### src/rtl/mine_pkg.sv
// Shared constants, state encoding and neighbour scan table for the minesweeper controller.
package mine_pkg;
    localparam int ROWS          = 8;
    localparam int COLS          = 16;
    localparam int MINES_PER_ROW = 2;
    localparam int SAFE_CELLS    = ROWS*COLS - ROWS*MINES_PER_ROW;

    typedef enum logic [2:0] {
        S_IDLE,
        S_GEN,
        S_READY,
        S_COUNT,
        S_RESP,
        S_LOST,
        S_WON
    } state_t;

    typedef struct packed {
        logic signed [1:0] dr;
        logic signed [1:0] dc;
    } offset_t;

    // Neighbour scan order: row above left to right, same row, then row below.
    localparam offset_t NBR_OFFSET [8] = '{
        '{-2'sd1, -2'sd1}, '{-2'sd1, 2'sd0}, '{-2'sd1, 2'sd1},
        '{ 2'sd0, -2'sd1},                   '{ 2'sd0, 2'sd1},
        '{ 2'sd1, -2'sd1}, '{ 2'sd1, 2'sd0}, '{ 2'sd1, 2'sd1}
    };
endpackage

### src/rtl/mine_field_ctrl_if.sv
// Request/response and status bundle between the game host and mine_field_ctrl.
interface mine_field_ctrl_if;
    logic        start;
    logic        load_valid;
    logic [2:0]  load_row;
    logic [15:0] load_data;
    logic        load_done;
    logic        reveal_valid;
    logic [2:0]  reveal_row;
    logic [3:0]  reveal_col;
    logic        reveal_ready;
    logic        result_valid;
    logic        result_mine;
    logic [3:0]  result_count;
    logic        field_ready;
    logic        timer_run;
    logic        finish;
    logic        win;

    modport master (
        output start, load_valid, load_row, load_data, load_done,
               reveal_valid, reveal_row, reveal_col,
        input  reveal_ready, result_valid, result_mine, result_count,
               field_ready, timer_run, finish, win
    );

    modport slave (
        input  start, load_valid, load_row, load_data, load_done,
               reveal_valid, reveal_row, reveal_col,
        output reveal_ready, result_valid, result_mine, result_count,
               field_ready, timer_run, finish, win
    );
endinterface

### src/rtl/mine_lfsr16.sv
// Free-running 16-bit Fibonacci LFSR (taps 16,14,13,11) feeding mine placement.
module mine_lfsr16 #(
    parameter logic [15:0] SEED = 16'hACE1
) (
    input  logic        clock,
    input  logic        reset,
    output logic [15:0] o_lfsr
);
    logic [15:0] r_lfsr;
    logic        w_feedback;

    assign w_feedback = r_lfsr[15] ^ r_lfsr[13] ^ r_lfsr[12] ^ r_lfsr[10];

    always_ff @(posedge clock or negedge reset) begin
        if (!reset) begin
            r_lfsr <= SEED;
        end else begin
            r_lfsr <= {r_lfsr[14:0], w_feedback};
        end
    end

    assign o_lfsr = r_lfsr;
endmodule

### src/rtl/mine_field_ctrl.sv
// Minesweeper game controller: seeds the field from an LFSR, answers reveal requests with
// mine/neighbour-count results, and tracks revealed cells for win/loss detection.
module mine_field_ctrl #(
    parameter logic [15:0] LFSR_SEED = 16'hACE1
) (
    input  logic             clock,
    input  logic             reset,
    mine_field_ctrl_if.slave bus
);
    import mine_pkg::*;

    localparam logic [1:0] LAST_PLACED = 2'(MINES_PER_ROW - 1);
    localparam logic [2:0] LAST_ROW    = 3'(ROWS - 1);
    localparam logic [7:0] LAST_SAFE   = 8'(SAFE_CELLS - 1);

    state_t                    r_state;
    state_t                    w_next;
    logic [15:0]               w_lfsr;
    logic                      w_unusedLfsr;
    logic [ROWS-1:0][COLS-1:0] r_mine;
    logic [ROWS-1:0][COLS-1:0] r_revealed;
    logic [7:0]                r_revealCnt;
    logic [2:0]                r_genRow;
    logic [1:0]                r_placed;
    logic [2:0]                r_row;
    logic [3:0]                r_col;
    logic [2:0]                r_k;
    logic [3:0]                r_sum;
    logic                      r_resultValid;
    logic                      r_resultMine;
    logic [3:0]                r_resultCount;
    logic [3:0]                w_cand;
    logic                      w_candFree;
    logic                      w_rowDone;
    logic                      w_hitMine;
    logic                      w_fresh;
    offset_t                   w_off;
    logic [4:0]                w_nr;
    logic [4:0]                w_nc;
    logic                      w_nbrMine;

    mine_lfsr16 #(.SEED(LFSR_SEED)) u_lfsr (
        .clock  (clock),
        .reset  (reset),
        .o_lfsr (w_lfsr)
    );

    assign w_unusedLfsr = ^w_lfsr[15:4];
    assign w_cand       = w_lfsr[3:0];
    assign w_candFree   = !r_mine[r_genRow][w_cand];
    assign w_rowDone    = w_candFree && (r_placed == LAST_PLACED);
    assign w_hitMine    = r_mine[bus.reveal_row][bus.reveal_col];
    assign w_fresh      = !r_revealed[r_row][r_col];

    // Negative offsets wrap to >= 16 in 5 bits, so one unsigned compare rejects both board edges.
    assign w_off     = NBR_OFFSET[r_k];
    assign w_nr      = {2'b00, r_row} + {{3{w_off.dr[1]}}, w_off.dr};
    assign w_nc      = {1'b0, r_col} + {{3{w_off.dc[1]}}, w_off.dc};
    assign w_nbrMine = (w_nr < 5'(ROWS)) && (w_nc < 5'(COLS)) && r_mine[w_nr[2:0]][w_nc[3:0]];

    always_ff @(posedge clock or negedge reset) begin
        if (!reset) begin
            r_state <= S_IDLE;
        end else begin
            r_state <= w_next;
        end
    end

    always_comb begin
        w_next = r_state;
        if (bus.start) begin
            w_next = S_GEN;
        end else begin
            case (r_state)
                S_IDLE:  if (bus.load_done) w_next = S_READY;
                S_GEN:   if (w_rowDone && r_genRow == LAST_ROW) w_next = S_READY;
                S_READY: if (bus.reveal_valid) w_next = w_hitMine ? S_LOST : S_COUNT;
                S_COUNT: if (r_k == 3'd7) w_next = S_RESP;
                S_RESP:  w_next = (w_fresh && r_revealCnt == LAST_SAFE) ? S_WON : S_READY;
                default: ;
            endcase
        end
    end

    // Field, reveal tracking and result registers; start clears the game and drops any pending result.
    always_ff @(posedge clock or negedge reset) begin
        if (!reset) begin
            r_mine        <= '0;
            r_revealed    <= '0;
            r_revealCnt   <= '0;
            r_genRow      <= '0;
            r_placed      <= '0;
            r_row         <= '0;
            r_col         <= '0;
            r_k           <= '0;
            r_sum         <= '0;
            r_resultValid <= 1'b0;
            r_resultMine  <= 1'b0;
            r_resultCount <= '0;
        end else begin
            r_resultValid <= 1'b0;
            if (bus.start) begin
                r_mine      <= '0;
                r_revealed  <= '0;
                r_revealCnt <= '0;
                r_genRow    <= '0;
                r_placed    <= '0;
            end else begin
                case (r_state)
                    S_IDLE: begin
                        if (bus.load_valid) r_mine[bus.load_row] <= bus.load_data;
                    end
                    S_GEN: begin
                        if (w_candFree) begin
                            r_mine[r_genRow][w_cand] <= 1'b1;
                            if (w_rowDone) begin
                                r_placed <= '0;
                                r_genRow <= r_genRow + 3'd1;
                            end else begin
                                r_placed <= r_placed + 2'd1;
                            end
                        end
                    end
                    S_READY: begin
                        if (bus.reveal_valid) begin
                            r_row <= bus.reveal_row;
                            r_col <= bus.reveal_col;
                            r_k   <= '0;
                            r_sum <= '0;
                            if (w_hitMine) begin
                                r_resultValid <= 1'b1;
                                r_resultMine  <= 1'b1;
                                r_resultCount <= 4'd15;
                            end
                        end
                    end
                    S_COUNT: begin
                        r_sum <= r_sum + {3'b000, w_nbrMine};
                        r_k   <= r_k + 3'd1;
                    end
                    S_RESP: begin
                        r_resultValid <= 1'b1;
                        r_resultMine  <= 1'b0;
                        r_resultCount <= r_sum;
                        if (w_fresh) begin
                            r_revealed[r_row][r_col] <= 1'b1;
                            r_revealCnt              <= r_revealCnt + 8'd1;
                        end
                    end
                    default: ;
                endcase
            end
        end
    end

    assign bus.reveal_ready = (r_state == S_READY);
    assign bus.field_ready  = r_state inside {S_READY, S_COUNT, S_RESP, S_LOST, S_WON};
    assign bus.timer_run    = r_state inside {S_READY, S_COUNT, S_RESP};
    assign bus.finish       = r_state inside {S_LOST, S_WON};
    assign bus.win          = (r_state == S_WON);
    assign bus.result_valid = r_resultValid;
    assign bus.result_mine  = r_resultMine;
    assign bus.result_count = r_resultCount;
endmodule

### src/flat_wrapper.sv
// flat-port wrapper written by rule: the top's interface ports become plain ports
module mine_field_ctrl_flat import mine_pkg::*;
#(
    parameter logic [15:0] LFSR_SEED = 16'hACE1
)
  (clock, reset, bus_start, bus_load_valid, bus_load_row, bus_load_data, bus_load_done, bus_reveal_valid, bus_reveal_row, bus_reveal_col, bus_reveal_ready, bus_result_valid, bus_result_mine, bus_result_count, bus_field_ready, bus_timer_run, bus_finish, bus_win);
  mine_field_ctrl_if bus_i ();
  input  logic clock;
  input  logic reset;
  input wire logic [$bits(bus_i.start)-1:0] bus_start;
  input wire logic [$bits(bus_i.load_valid)-1:0] bus_load_valid;
  input wire logic [$bits(bus_i.load_row)-1:0] bus_load_row;
  input wire logic [$bits(bus_i.load_data)-1:0] bus_load_data;
  input wire logic [$bits(bus_i.load_done)-1:0] bus_load_done;
  input wire logic [$bits(bus_i.reveal_valid)-1:0] bus_reveal_valid;
  input wire logic [$bits(bus_i.reveal_row)-1:0] bus_reveal_row;
  input wire logic [$bits(bus_i.reveal_col)-1:0] bus_reveal_col;
  output wire logic [$bits(bus_i.reveal_ready)-1:0] bus_reveal_ready;
  output wire logic [$bits(bus_i.result_valid)-1:0] bus_result_valid;
  output wire logic [$bits(bus_i.result_mine)-1:0] bus_result_mine;
  output wire logic [$bits(bus_i.result_count)-1:0] bus_result_count;
  output wire logic [$bits(bus_i.field_ready)-1:0] bus_field_ready;
  output wire logic [$bits(bus_i.timer_run)-1:0] bus_timer_run;
  output wire logic [$bits(bus_i.finish)-1:0] bus_finish;
  output wire logic [$bits(bus_i.win)-1:0] bus_win;
  assign bus_i.start = bus_start;
  assign bus_i.load_valid = bus_load_valid;
  assign bus_i.load_row = bus_load_row;
  assign bus_i.load_data = bus_load_data;
  assign bus_i.load_done = bus_load_done;
  assign bus_i.reveal_valid = bus_reveal_valid;
  assign bus_i.reveal_row = bus_reveal_row;
  assign bus_i.reveal_col = bus_reveal_col;
  assign bus_reveal_ready = bus_i.reveal_ready;
  assign bus_result_valid = bus_i.result_valid;
  assign bus_result_mine = bus_i.result_mine;
  assign bus_result_count = bus_i.result_count;
  assign bus_field_ready = bus_i.field_ready;
  assign bus_timer_run = bus_i.timer_run;
  assign bus_finish = bus_i.finish;
  assign bus_win = bus_i.win;
  mine_field_ctrl #(.LFSR_SEED(LFSR_SEED)) u_core (.clock(clock), .reset(reset), .bus(bus_i));
endmodule
### config.mk
export PLATFORM = ihp-sg13g2
export DESIGN_NAME = mine_field_ctrl_flat
export DESIGN_NICKNAME = d
export VERILOG_FILES = /design/src/rtl/mine_pkg.sv /design/src/rtl/mine_field_ctrl_if.sv /design/src/rtl/mine_lfsr16.sv /design/src/rtl/mine_field_ctrl.sv /design/src/flat_wrapper.sv
export SDC_FILE = /design/constraint.sdc
export NUM_CORES = 1
export LEC_CHECK = 0
export ABC_AREA = 1
export BUFFER_PORTS_ARGS = -buffer_cell sg13g2_buf_2
export CAP_MARGIN = 30
export CORE_MARGIN = 22
export CORE_UTILIZATION = 58
export DETAILED_ROUTE_END_ITERATION = 10
export PLACE_DENSITY = 0.77
export SLEW_MARGIN = 20
export SYNTH_ARGS = -nofsm -noshare
export SYNTH_HDL_FRONTEND = slang
export SYNTH_SLANG_ARGS = --single-unit
### constraint.sdc
create_clock -name clock -period 2.6 [get_ports clock]
set_input_delay 0.13 -clock clock [delete_from_list [all_inputs] [get_ports clock]]
set_output_delay 0.13 -clock clock [all_outputs]
set_load 0.05 [all_outputs]
======== Word-level counts from Yosys, hierarchy flattened ========
Memory sizes are Yosys's and may differ from the RTL's.
Index checks and enable logic that the tools add are counted.
storage, ports and cells
  bits in registers ....................... 308
  bits in read-only memories .............. 32
  input bits .............................. 32
  word-level logic and storage cells ...... 180
  memories ................................ 1
cells by class
  add/sub/neg operators ................... 7
  order comparisons ....................... 17
  eq/ne operators ......................... 20
  mux-type cells .......................... 69
  bitwise operators ....................... 7
  reductions and logical operators ........ 31
memories
  name             words  width  read ports  clocked after Yosys merged registers in  wr ports  line                   RTL
  (no name shown)  8      4      1           0                                        0         mine_field_ctrl.sv:56  assign w_off = NBR_OFFSET[r_k];
operators by type and width
  kind                                                 number
  two-way mux 128 bit                                  6
  OR 128 bit                                           2
  one-hot mux 128 bit (2 select lines)                 1
  binary-select mux 16 bit (select 3 bit)              4
  demux 16 bit (select 3 bit)                          3
  bitwise mux 128 bit                                  1
  two-way mux 16 bit                                   7
  two-way mux 3 bit                                    12
  two-way mux 8 bit                                    3
  < comparator 3 x 4 -> 1 bit, second input constant   5
  < comparator 4 x 5 -> 1 bit, second input constant   4
  two-way mux 4 bit                                    5
  binary-select mux 1 bit (select 4 bit)               4
  one-hot mux 4 bit (2 select lines)                   2
  equality test 3 bit, second input constant           5
  one-hot mux 3 bit (5 select lines)                   1
  != test 3 bit, second input constant                 4
  AND reduction 3 bit                                  4
  nonzero test 2 bit                                   6
  two-way mux 1 bit                                    11
  logical AND 1 bit                                    10
  >= comparator 3 x 1 -> 1 bit, second input constant  3
  adder 8 x 1 -> 8 bit, second input constant          1
  demux 1 bit (select 4 bit)                           2
  30 further kinds                                     45

======== Longest topological paths before layout ========
Gate-level depths: netlist of run 1.
  depth after elaboration ................. 12
  gate-level depth with buffers ........... 26
  mapped depth without buffers ............ 23

======== Modules after synthesis ========
From an unflattened synthesis of run 1, not the netlist that was laid out.
second synthesis, totals
  cell total of the unflattened synthesis .. 2836
  area, all modules ....................... 36924.1 µm²
by module, submodules not included
  module           times used  cells an instance  area an instance (µm²)  sequential area each (µm²)
  mine_field_ctrl  1           2801               35995.1                 14304.7
  mine_lfsr16      1           35                 929.0                   783.8

======== Worst setup path before layout of run 1 ========
Ideal clock, no wire load.
  path type ............................... flip-flop to flip-flop
  start point ............................. register u_core.r_k[0]
  end point ............................... register u_core.r_sum[3]
  library setup time ...................... 0.119 ns
  data arrival time ....................... 1.875 ns
  required time ........................... 2.481 ns
  setup slack ............................. 0.606 ns
  cell stages (with the launch flop) ...... 24
  period minus slack after synthesis ...... 1.994 ns
  cell sequence ........................... dfrbpq_1 buf_16 nand2_2 nand2_2 buf_8 xnor2_1 nand2_2 nand3_1 buf_8 nand2_2 buf_16 buf_16 nand2_1 nand3_1 nand3_1 nand2_1 a21oi_2 nand2_1 a21oi_2 nor2_2 nor3_2 nand3_1 nand2_1 nor2b_2
between the ends
  word-level cells in the longest chain between the ends .. 12
  elaborated cells between the ends (all ways) .. 16
  those cells by class .................... add/sub (3); order compare (2); mux (7); bitwise (1); reduce/logical (2); memory (1)
ends and longest elaborated chain
  element                                                 line                    RTL
  start, declared                                         mine_field_ctrl.sv:27   logic [2:0] r_k;
  start signal, assigned                                  mine_field_ctrl.sv:139  r_k <= r_k + 3'd1;
  NOT 3 -> 4 bit (not written as such) *                  mine_field_ctrl.sv:56
  memory read (8 x 4 bit) *                               --
  two-way mux 4 bit (not written as such) * (2 in a row)  mine_field_ctrl.sv:56
  adder 4 x 2 -> 5 bit                                    mine_field_ctrl.sv:57   assign w_nr = {2'b00, r_row} + {{3{w_off.dr[1]}}, w_off.dr};
  binary-select mux 16 bit (select 3 bit)                 mine_field_ctrl.sv:59   assign w_nbrMine = (w_nr < 5'(ROWS)) && (w_nc < 5'(COLS)) && r_mine[w_nr[2:0]][w_nc[3:0]];
  two-way mux 16 bit (not written as such)                mine_field_ctrl.sv:59
  binary-select mux 1 bit (select 4 bit)                  mine_field_ctrl.sv:59
  two-way mux 1 bit (not written as such)                 mine_field_ctrl.sv:59
  logical AND 1 bit *                                     mine_field_ctrl.sv:59
  adder 4 x 1 -> 4 bit *                                  mine_field_ctrl.sv:138  r_sum <= r_sum + {3'b000, w_nbrMine};
  one-hot mux 4 bit (2 select lines) *                    mine_field_ctrl.sv:109  case (r_state)
  end signal, assigned                                    mine_field_ctrl.sv:138
  end, declared                                           mine_field_ctrl.sv:28   logic [3:0] r_sum;
Mark *: on every way between the ends. The rest lies on a longest branch, timed or not. The select of a mux whose other input is x is not followed.
A chain may end at the register's enable or synchronous reset.

======== Final worst setup path of run 1 ========
Ends and elaborated chain as after synthesis.

==> results of run 1 <==
-- path summary, 6_finish.rpt --
check	depth (start not counted)	to	slack, ps	start
min in group clock	3	u_core.r_mine[40]$_DFFE_PN0P_	100	bus_load_data[8]
max in group asynchronous	5	u_core.u_lfsr.o_lfsr[1]$_DFF_PN0_	1520	reset
min	1	u_core.r_mine[97]$_DFFE_PN0P_	80	reset
max reg2reg	24	u_core.r_sum[3]$_DFFE_PN0P_	100	u_core.r_k[0]$_DFFE_PN0P_
min reg2reg	0	u_core.u_lfsr.o_lfsr[7]$_DFF_PN1_	190	u_core.u_lfsr.o_lfsr[6]$_DFF_PN1_
max	24	u_core.r_sum[3]$_DFFE_PN0P_	100	u_core.r_k[0]$_DFFE_PN0P_
-- power by group --
group          internal [mW]  switching, mW
logic                   2.25           4.84
registers               6.98          0.342
clock network           2.48           1.41
total                   11.7           6.59
-- flip-flops by register name, summed over array words and instances, names as in the netlist --
register,flops
u_core.r_mine,128
u_core.r_revealed,128
u_core.u_lfsr.o_lfsr,16
u_core.r_revealCnt,8
u_core.bus.result_count,4
u_core.r_col,4
u_core.r_sum,4
u_core.r_genRow,3
u_core.r_k,3
u_core.r_row,3
u_core.r_state,3
u_core.r_placed,2
u_core.bus.result_mine,1
u_core.bus.result_valid,1
-- synth_stat cells (26+ instances only) --
library cell,instances,share of area
buf_8,26,0.017
buf_1,188,0.038
nor2_1,91,0.018
and2_1,43,0.011
a22oi_1,252,0.076
buf_4,61,0.025
nand3_1,244,0.062
nor3_1,41,0.010
inv_1,329,0.050
dfrbpq_1,308,0.42
o21ai_1,378,0.095
a21oi_1,261,0.066
nand2_1,311,0.063
-- per-stage QoR --
step	std cells	instance area [um^2]	worst slack, ps	hold slack [ps]	TNS [ps]
finish	2839	38510	98.85	83.16	0
global route	2839	38510	-5.835	61.89	-8.521
CTS	2825	38280	9.205	67.19	0
detailed placement	2775	36240	20.61	184.2	0
global placement	2775	36240	90.74	186.6	0
floorplan	2677	35940	606.2	183.6	0
-- layer usage --
layer / vias to the layer above / track usage / wire length [um]
Metal1: 9619 / - / -
Metal2: 9736 / 0.3443 / 41150
Metal3: 1736 / 0.2059 / 38210
Metal4: 93 / 0.02348 / 13230
Metal5: - / 0.0007224 / 728
-- cell type report --
class	count	area (um^2)
Fill cell	3195	22590
Multi-Input combinational cell	1721	15660
Sequential cell	308	15090
Timing Repair Buffer	416	3779
Clock buffer	49	2027
Inverter	344	1936
Clock inverter	1	10.89
-- kinds of logic after synthesis --
logic type	after synthesis	share of synthesized area
buffers and inverters	648	0.1460
and+or+nand+nor	802	0.1857
AOI/OAI and AO/OA	907	0.2435
xor gates and xnor gates	12	0.004848
DFF	308	0.4200
-- repair_timing --
action | 4_1_cts | 5_1_grt
gates resized for setup | 0 | 26
hold buffers | 0 | 0
setup buffers | 0 | 14
setup endpoints to repair | 0 | 246
hold endpoints to repair | 0 | 0
==> flow_summary_export.csv, run 1 <==
group,metric,value,unit
status,status,"finished, final reports clean",
worst_setup_path,crit_type,"reg2reg",
timing,tightestPinTransition,375.2,ps
worst_setup_path,crit_chain,"nand2_2, nand2_2, xnor2_1, nand2_2, nand2_2, nand2_2, nand2_2, buf_2, buf_1, a21oi_2, o21ai_1, nand2_1, nand2_1, nor2_1, nor2_1, nor2_1, nand2_1, nand2_1, nand2_2, nand2_2, nor3_2, nand3_1, nand2_1, nor2b_2",
placement,hpwlAfterDp,71.44,mm
cells_and_area,num_antenna_cells,0,
grt,grt.overflow.total,0,
cells_and_area,final_layout_size_suffix_gt1_frac,0.08524,
cells_and_area,final_common_cell,"o21ai_1",
worst_setup_path,critPathMaxStageDelay,210,ps
drt,num_vias,21184,
clock_network,numClockSinks,308,
floorplan,die_area,0.08580,mm^2
grt,grt_usage,0.1393,
run,cap_violations,0,
clock_network,htree_num_levels,3,
logic_synthesis,ys_ff_latch,308,
timing,worst_slew_margin_rel,0.8504,
clock_network,tritoncts,"built",
worst_setup_path,cp_max_fo,6,
clock_network,clock_latency,320,ps
min_path,worstHoldPathType,"in2async",
worst_setup_path,crit_arrival,2690,ps
logic_synthesis,synth.net_count,2709,
cells_and_area,finalCoreUtilization,0.6303,
floorplan,taps,0,
timing,hold_viol,0,
grt,grt_pass1_vias,19435,
timing,max_freq,399.8,MHz
worst_setup_path,cp-start-kind,"flip-flop",
floorplan,coreArea,0.06109,mm^2
timing,skew,14.42,ps
timing,final.min_clock_period,2501,ps
cells_and_area,layout_common_cells,"378 x o21ai_1, 329 x inv_1, 309 x nand2_1",
cells_and_area,layout.nets,2871,
worst_setup_path,endpoint_kind,"flip-flop",
floorplan,die_w,292.9,um
worst_setup_path,critPathSlowestCell,"dfrbpq_2",
floorplan,io_pins,43,
grt,grt_pass1_wl,139.9,mm
drt,routed_wirelength,93.31,mm
power,ir_worst_vdd,0.02025,V
worst_setup_path,cp_num_buf_inv,2,
logic_synthesis,yosys_warnings,1,
timing,rsz0062_at_grt,"yes",
drt,drcViolationCount,0,
grt,antenna_found_initial,0,
clock_network,cts_buffers,48,
logic_synthesis,ys.flop_type,"dfrbpq_1",
timing,drv_fanout,0,
worst_setup_path,crit_top_cell,"nand2_2",
floorplan,die_h,292.9,um
logic_synthesis,seq_area_frac_synth,0.4200,
timing,timing.final.crit_share,0.9620,
logic_synthesis,syn_inst,2677,
worst_setup_path,cp.required,2790,ps
timing,setup_violations,0,
drt,viasPerCell,7.462,
worst_setup_path,path_delay_family,"simple AND/OR/NAND/NOR gates",
clock_network,clockBufferDepth,3,
floorplan,initial_core_util,0.5882,
logic_synthesis,netlist-cell-type-count,36,
drt,first_iter_violations,2206,
timing,drv_slew,0,
power,power_leakage,1619,nW
drt,firstDrtPassIters,5,
power,power,18.32,mW
drt,drtAntennaViolNets,0,
clock_network,clk_pin_slew,30,ps
floorplan,num_rows,65,
placement,port_buffers,42,
power,powerDensity,475.7,mW/mm^2
grt,grt_max_degree,9,
logic_synthesis,syn-cell-area,0.03594,mm^2
clock_network,cts_root_buffer,"buf_8",
placement,globalplace.congestion,0.6573,
logic_synthesis,syn_area_per_cell,13.42,um^2
cells_and_area,synthToLayoutAreaGrowth,7.149,%
drt,wl_per_cell,32.87,um
Note: power is estimated with default switching activity, not from simulation.
==> run 2: changes to the inputs <==
CTS_BUF_LIST = sg13g2_buf_8   (was unset)
clock period = 2.53 ns   (was 2.6 ns; I/O delays follow)
==> run 2 against run 1 <==
- worst setup slack lost 11 ps
- power shrank 2.7%
- combinational power grew 7.2%
- die area is the same
- clock power shrank 31%
- wire length grew 1.3%
- count of clock-buffer cells in the layout is the same
- sequential share of layout area grew 0.38 points
- critical path type unchanged
==> flow_summary_export.csv, run 2 (same netlist as run 1, synthesis figures left out) <==
group,metric,value,unit
timing,hold_ws,117.0,ps
clock_network,htree_num_levels,3,
grt,grt_usage,0.1390,
grt,grt_pass1_vias,19425,
cells_and_area,layout.nets,2908,
timing,worst_slew_margin_rel,0.8219,
grt,antenna_found_initial,0,
power,seq_power_share,0.422,
grt,grt.overflow.total,0,
worst_setup_path,cp_max_fo,8,
cells_and_area,layout_common_cells,"378 x o21ai_1, 328 x inv_1, 307 x nand2_1",
placement,place_area,0.03656,mm^2
timing,tightestPinTransition,446.6,ps
clock_network,cts_root_buffer,"buf_8",
drt,first_iter_violations,2162,
drt,drcViolationCount,0,
floorplan,die_area,0.08580,mm^2
floorplan,die_w,292.9,um
worst_setup_path,crit_arrival,2610,ps
drt,num_vias,21337,
power,p_comb_frac,0.427,
timing,skew,18.17,ps
grt,grt_pass1_wl,139.8,mm
cells_and_area,synthToLayoutAreaGrowth,6.190,%
run,cap_violations,0,
clock_network,clockBufferDepth,3,
clock_network,cts_buffers,48,
power,power,17.83,mW
worst_setup_path,critPathMaxStageDelay,320,ps
timing,drv_fanout,0,
worst_setup_path,critPathSlowestCell,"nand4_1",
worst_setup_path,crit_type,"reg2reg",
drt,wl_per_cell,32.87,um
cells_and_area,fin_area,0.03816,mm^2
power,power_leakage,1624,nW
placement,dp_cells,2798,
power,internal_power,11.18,mW
grt,grt_max_degree,9,
drt,drtAntennaViolNets,0,
clock_network,tritoncts,"built",
floorplan,taps,0,
placement,hpwlAfterDp,72.53,mm
cells_and_area,stdcell_count,2876,
worst_setup_path,cp-start-kind,"flip-flop",
clock_network,clk_pin_slew,30,ps
drt,firstDrtPassIters,7,
clock_network,hold_buffers,0,
cells_and_area,final_layout_size_suffix_gt1_frac,0.09527,
timing,timing.final.crit_share,0.9654,
power,swShare,0.3726,
placement,globalplace.congestion,0.6279,
clock_network,numClockSinks,308,
floorplan,num_rows,65,
power,pwr-share-clk,0.152,
cells_and_area,final_common_cell,"o21ai_1",
power,power.switching,6.644,mW
drt,viasPerCell,7.419,
status,status,"finished, final reports clean",
floorplan,io_pins,43,
floorplan,die_h,292.9,um
cells_and_area,fillers,3237,
timing,drv_slew,0,
power,ir_worst_vdd,0.02514,V
floorplan,initial_core_util,0.5882,
worst_setup_path,endpoint_kind,"flip-flop",
cells_and_area,num_antenna_cells,0,
drt,routed_wirelength,94.52,mm
min_path,worstHoldPathType,"in2reg",
floorplan,coreArea,0.06109,mm^2
timing,hold_viol,0,
timing,setup_violations,0,
worst_setup_path,reg2reg_depth,17,
power,powerDensity,467.2,mW/mm^2
placement,port_buffers,42,
clock_network,clock_latency,300,ps
worst_setup_path,crit_chain,"nand2_1, nor2_1, buf_2, a22oi_1, and2_1, a21oi_1, nor2_1, nand4_1, nor4_2, buf_2, nand2_2, nand3_1, buf_1, o21ai_1, buf_4, buf_4, o21ai_1",
worst_setup_path,cp.required,2690,ps
min_path,holdPathStages,3,
timing,max_freq,409.4,MHz
timing,final.min_clock_period,2443,ps
timing,tns,0,ps
run 2: critical path: cells and delay by family (launching register included):
kind	cells	cell delay (ps)
buffers and inverters	5	650
and+or+nand+nor	8	1050
AOI/OAI and AO/OA	4	360
DFF	1	220
run 2: per-stage QoR:
stage	setup WS (ps)	util
after CTS	-83.62	0.6180
final	87.47	0.6247
after global routing	-76.58	0.6247
after floorplan	536.2	-
after detailed placement	-67.01	0.5985
after global placement	33.59	0.5982
run 2: worst paths after layout:
| path | slack (ps) | from | endpoint |
|---|---|---|---|
| setup / recovery | 90 | u_core.r_genRow[0]$_DFFE_PN0P_ | u_core.r_mine[120]$_DFFE_PN0P_ |
| max in group asynchronous | 1480 | reset | u_core.r_revealed[39]$_DFFE_PN0P_ |
| hold / removal | 120 | bus_load_data[3] | u_core.r_mine[83]$_DFFE_PN0P_ |
| min in group asynchronous | 210 | reset | u_core.r_mine[17]$_DFFE_PN0P_ |
| hold reg to reg | 190 | u_core.u_lfsr.o_lfsr[8]$_DFF_PN0_ | u_core.u_lfsr.o_lfsr[9]$_DFF_PN0_ |
| setup reg to reg | 90 | u_core.r_genRow[0]$_DFFE_PN0P_ | u_core.r_mine[120]$_DFFE_PN0P_ |
run 2: final cells by class:
type | instances | area (um^2) | share of cell area
Clock inverter | 1 | 10.89 | 0.0002853
Timing Repair Buffer | 453 | 4244 | 0.1112
Multi-Input combinational cell | 1721 | 15700 | 0.4115
Clock buffer | 49 | 1156 | 0.03029
Inverter | 344 | 1945 | 0.05097
Sequential cell | 308 | 15100 | 0.3958
run 2: power by group through the flow:
stage	registers [mW]	clock network [mW]	logic, mW
final	7.52	2.70	7.61
after global routing	7.55	2.85	8.12
after CTS	7.49	2.69	7.09
after detailed placement	7.55	0	7.04
after global placement	7.54	0	6.91
after floorplan	7.40	0	5.40
run 2: routing by layer:
layer / share of wire / track usage / routed length [um]
Metal2: 0.44 / 0.3450 / 41180
Metal3: 0.40 / 0.2039 / 38180
Metal4: 0.15 / 0.02423 / 14180
Metal5: 0.010 / 0.0004013 / 971
run 2: repair_timing:
action | CTS | global route
cloned | 0 | 0
pin swaps | 2 | 17
setup buffers | 2 | 27
gates resized for setup | 1 | 52
hold endpoints to repair | 0 | 0
endpoints found under the setup margin | 34 | 235
==> run 3: changes to the inputs <==
RECOVER_POWER = 25   (was unset)
==> run 3 against run 2 <==
- non-clock buffer count did not move
- power rose by 0.11%
- final area barely moved
- sequential power barely moved
- sequential share of layout area barely moved
- first-iteration DRC count rose by 8.0%
- count of clock-buffer cells in the layout did not move
- clock power barely moved
- critical path type unchanged
- largest cell class unchanged
- largest power group unchanged
==> flow_summary_export.csv, run 3 (same netlist as run 1, synthesis figures left out) <==
group,metric,value,unit
status,status,"finished, final reports clean",
drt,drcViolationCount,0,
drt,viasPerCell,7.414,
clock_network,cts_root_buffer,"buf_8",
worst_setup_path,critPathMaxStageDelay,210,ps
cells_and_area,layout_common_cells,"378 x o21ai_1, 328 x inv_1, 307 x nand2_1",
floorplan,die_w,292.9,um
clock_network,clock_latency,300,ps
worst_setup_path,crit_arrival,2630,ps
clock_network,cts_buffers,48,
cells_and_area,layout.nets,2908,
grt,grt_usage,0.1390,
drt,firstDrtPassIters,7,
cells_and_area,num_antenna_cells,0,
timing,max_freq,406.4,MHz
timing,hold_ws,116.7,ps
power,ir_worst_vdd,0.02541,V
placement,hpwlAfterDp,72.53,mm
clock_network,hold_buffers,0,
worst_setup_path,crit_type,"reg2reg",
drt,routed_wirelength,94.50,mm
drt,wl_per_cell,32.86,um
worst_setup_path,critPathSlowestCell,"dfrbpq_2",
floorplan,initial_core_util,0.5882,
clock_network,clk_pin_slew,40,ps
timing,hold_viol,0,
drt,drtAntennaViolNets,0,
timing,setup_slack,69.10,ps
timing,skew,17.99,ps
cells_and_area,synthToLayoutAreaGrowth,6.129,%
run,cap_violations,0,
worst_setup_path,endpoint_kind,"flip-flop",
cells_and_area,fin_area,0.03814,mm^2
cells_and_area,fillers,3241,
clock_network,clockBufferDepth,3,
drt,first_iter_violations,2336,
placement,dpl_worst_slack,-67.01,ps
floorplan,num_rows,65,
clock_network,tritoncts,"built",
timing,final.min_clock_period,2461,ps
worst_setup_path,cp-start-kind,"flip-flop",
cells_and_area,stdcell_count,2876,
grt,antenna_found_initial,0,
timing,tns,0,ps
timing,tightestPinTransition,446.8,ps
drt,num_vias,21323,
floorplan,coreArea,0.06109,mm^2
grt,grt_pass1_vias,19425,
grt,grt_max_degree,9,
worst_setup_path,cp_max_fo,8,
power,power_leakage,1624,nW
placement,port_buffers,42,
timing,drv_fanout,0,
timing,setup_violations,0,
floorplan,io_pins,43,
timing,drv_slew,0,
floorplan,die_h,292.9,um
placement,dp_cells,2798,
power,powerDensity,468.0,mW/mm^2
floorplan,die_area,0.08580,mm^2
timing,worst_slew_margin_rel,0.8218,
clock_network,numClockSinks,308,
timing,timing.final.crit_share,0.9727,
grt,grt.overflow.total,0,
clock_network,htree_num_levels,3,
floorplan,taps,0,
placement,place_area,0.03656,mm^2
worst_setup_path,crit_chain,"nand2_2, nand2_2, xnor2_1, nand2_2, nand3_1, buf_4, nand2_2, buf_4, buf_1, nand2_1, nand3_1, nand3_1, nand2_1, a21oi_2, nand2_1, a21oi_2, nor2_2, nor3_2, nand3_1, nand2_1, nor2b_2",
cells_and_area,multi_input_area,0.01570,mm^2
cells_and_area,final_common_cell,"o21ai_1",
placement,globalplace.congestion,0.6279,
min_path,worstHoldPathType,"in2reg",
worst_setup_path,cp.required,2700,ps
cells_and_area,final-seq-area,0.01510,mm^2
cells_and_area,final_layout_size_suffix_gt1_frac,0.09388,
grt,grt_pass1_wl,139.8,mm
-- run 3: worst paths after layout --
kind                                                    from  cells after the start  slack (ps)                                end
setup reg to reg                   u_core.r_k[1]$_DFFE_PN0P_                     21          70        u_core.r_sum[3]$_DFFE_PN0P_
max in group asynchronous                              reset                      5        1320  u_core.r_revealed[29]$_DFFE_PN0P_
hold reg to reg            u_core.u_lfsr.o_lfsr[8]$_DFF_PN0_                      0         190  u_core.u_lfsr.o_lfsr[9]$_DFF_PN0_
hold / removal                              bus_load_data[8]                      3         120      u_core.r_mine[40]$_DFFE_PN0P_
setup / recovery                   u_core.r_k[1]$_DFFE_PN0P_                     21          70        u_core.r_sum[3]$_DFFE_PN0P_
min in group asynchronous                              reset                      2         260      u_core.r_mine[17]$_DFFE_PN0P_
-- run 3: layout make-up --
type	count	share of cell area
inverters	344	0.05100
multi-input cells	1721	0.4117
repair buffers	453	0.1107
clock buffers	49	0.03030
clock inverters	1	0.0002854
flip-flops and latches	308	0.3960
-- run 3: critical path: cells and delay by family, from the launching register on --
| kind | cells | cell delay [ps] |
|---|---|---|
| xor gates and xnor gates | 1 | 140 |
| and+or+nand+nor | 15 | 1450 |
| DFF | 1 | 210 |
| buffers and inverters | 3 | 410 |
| AOI/OAI and AO/OA | 2 | 140 |
-- run 3: metrics by stage --
stage / power [mW] / util
2_1_floorplan: 12.80 / -
3_3_place_gp: 14.45 / 0.5982
3_5_place_dp: 14.60 / 0.5985
4_1_cts: 17.27 / 0.6180
5_1_grt: 18.52 / 0.6243
6_report: 17.85 / 0.6243
-- run 3: where the power goes --
part	internal, mW	switching, mW	total, mW
Combinational	2.58	5.04	7.63
Clock	1.43	1.27	2.70
Sequential	7.17	0.352	7.52
-- run 3: metal layers --
layer / track usage / wire (um) / vias to the layer above / part of all wire
Metal2: 0.3450 / 41360 / 9798 / 0.44
Metal1: - / - / 9690 / -
Metal5: 0.0004013 / 980 / - / 0.010
Metal4: 0.02423 / 13980 / 124 / 0.15
Metal3: 0.2039 / 38170 / 1711 / 0.40
-- run 3: repair_timing --
item,4_1_cts,5_1_grt
resized for setup,1,52
endpoints found under the setup margin,34,235
pin swaps,2,17
setup buffers,2,27
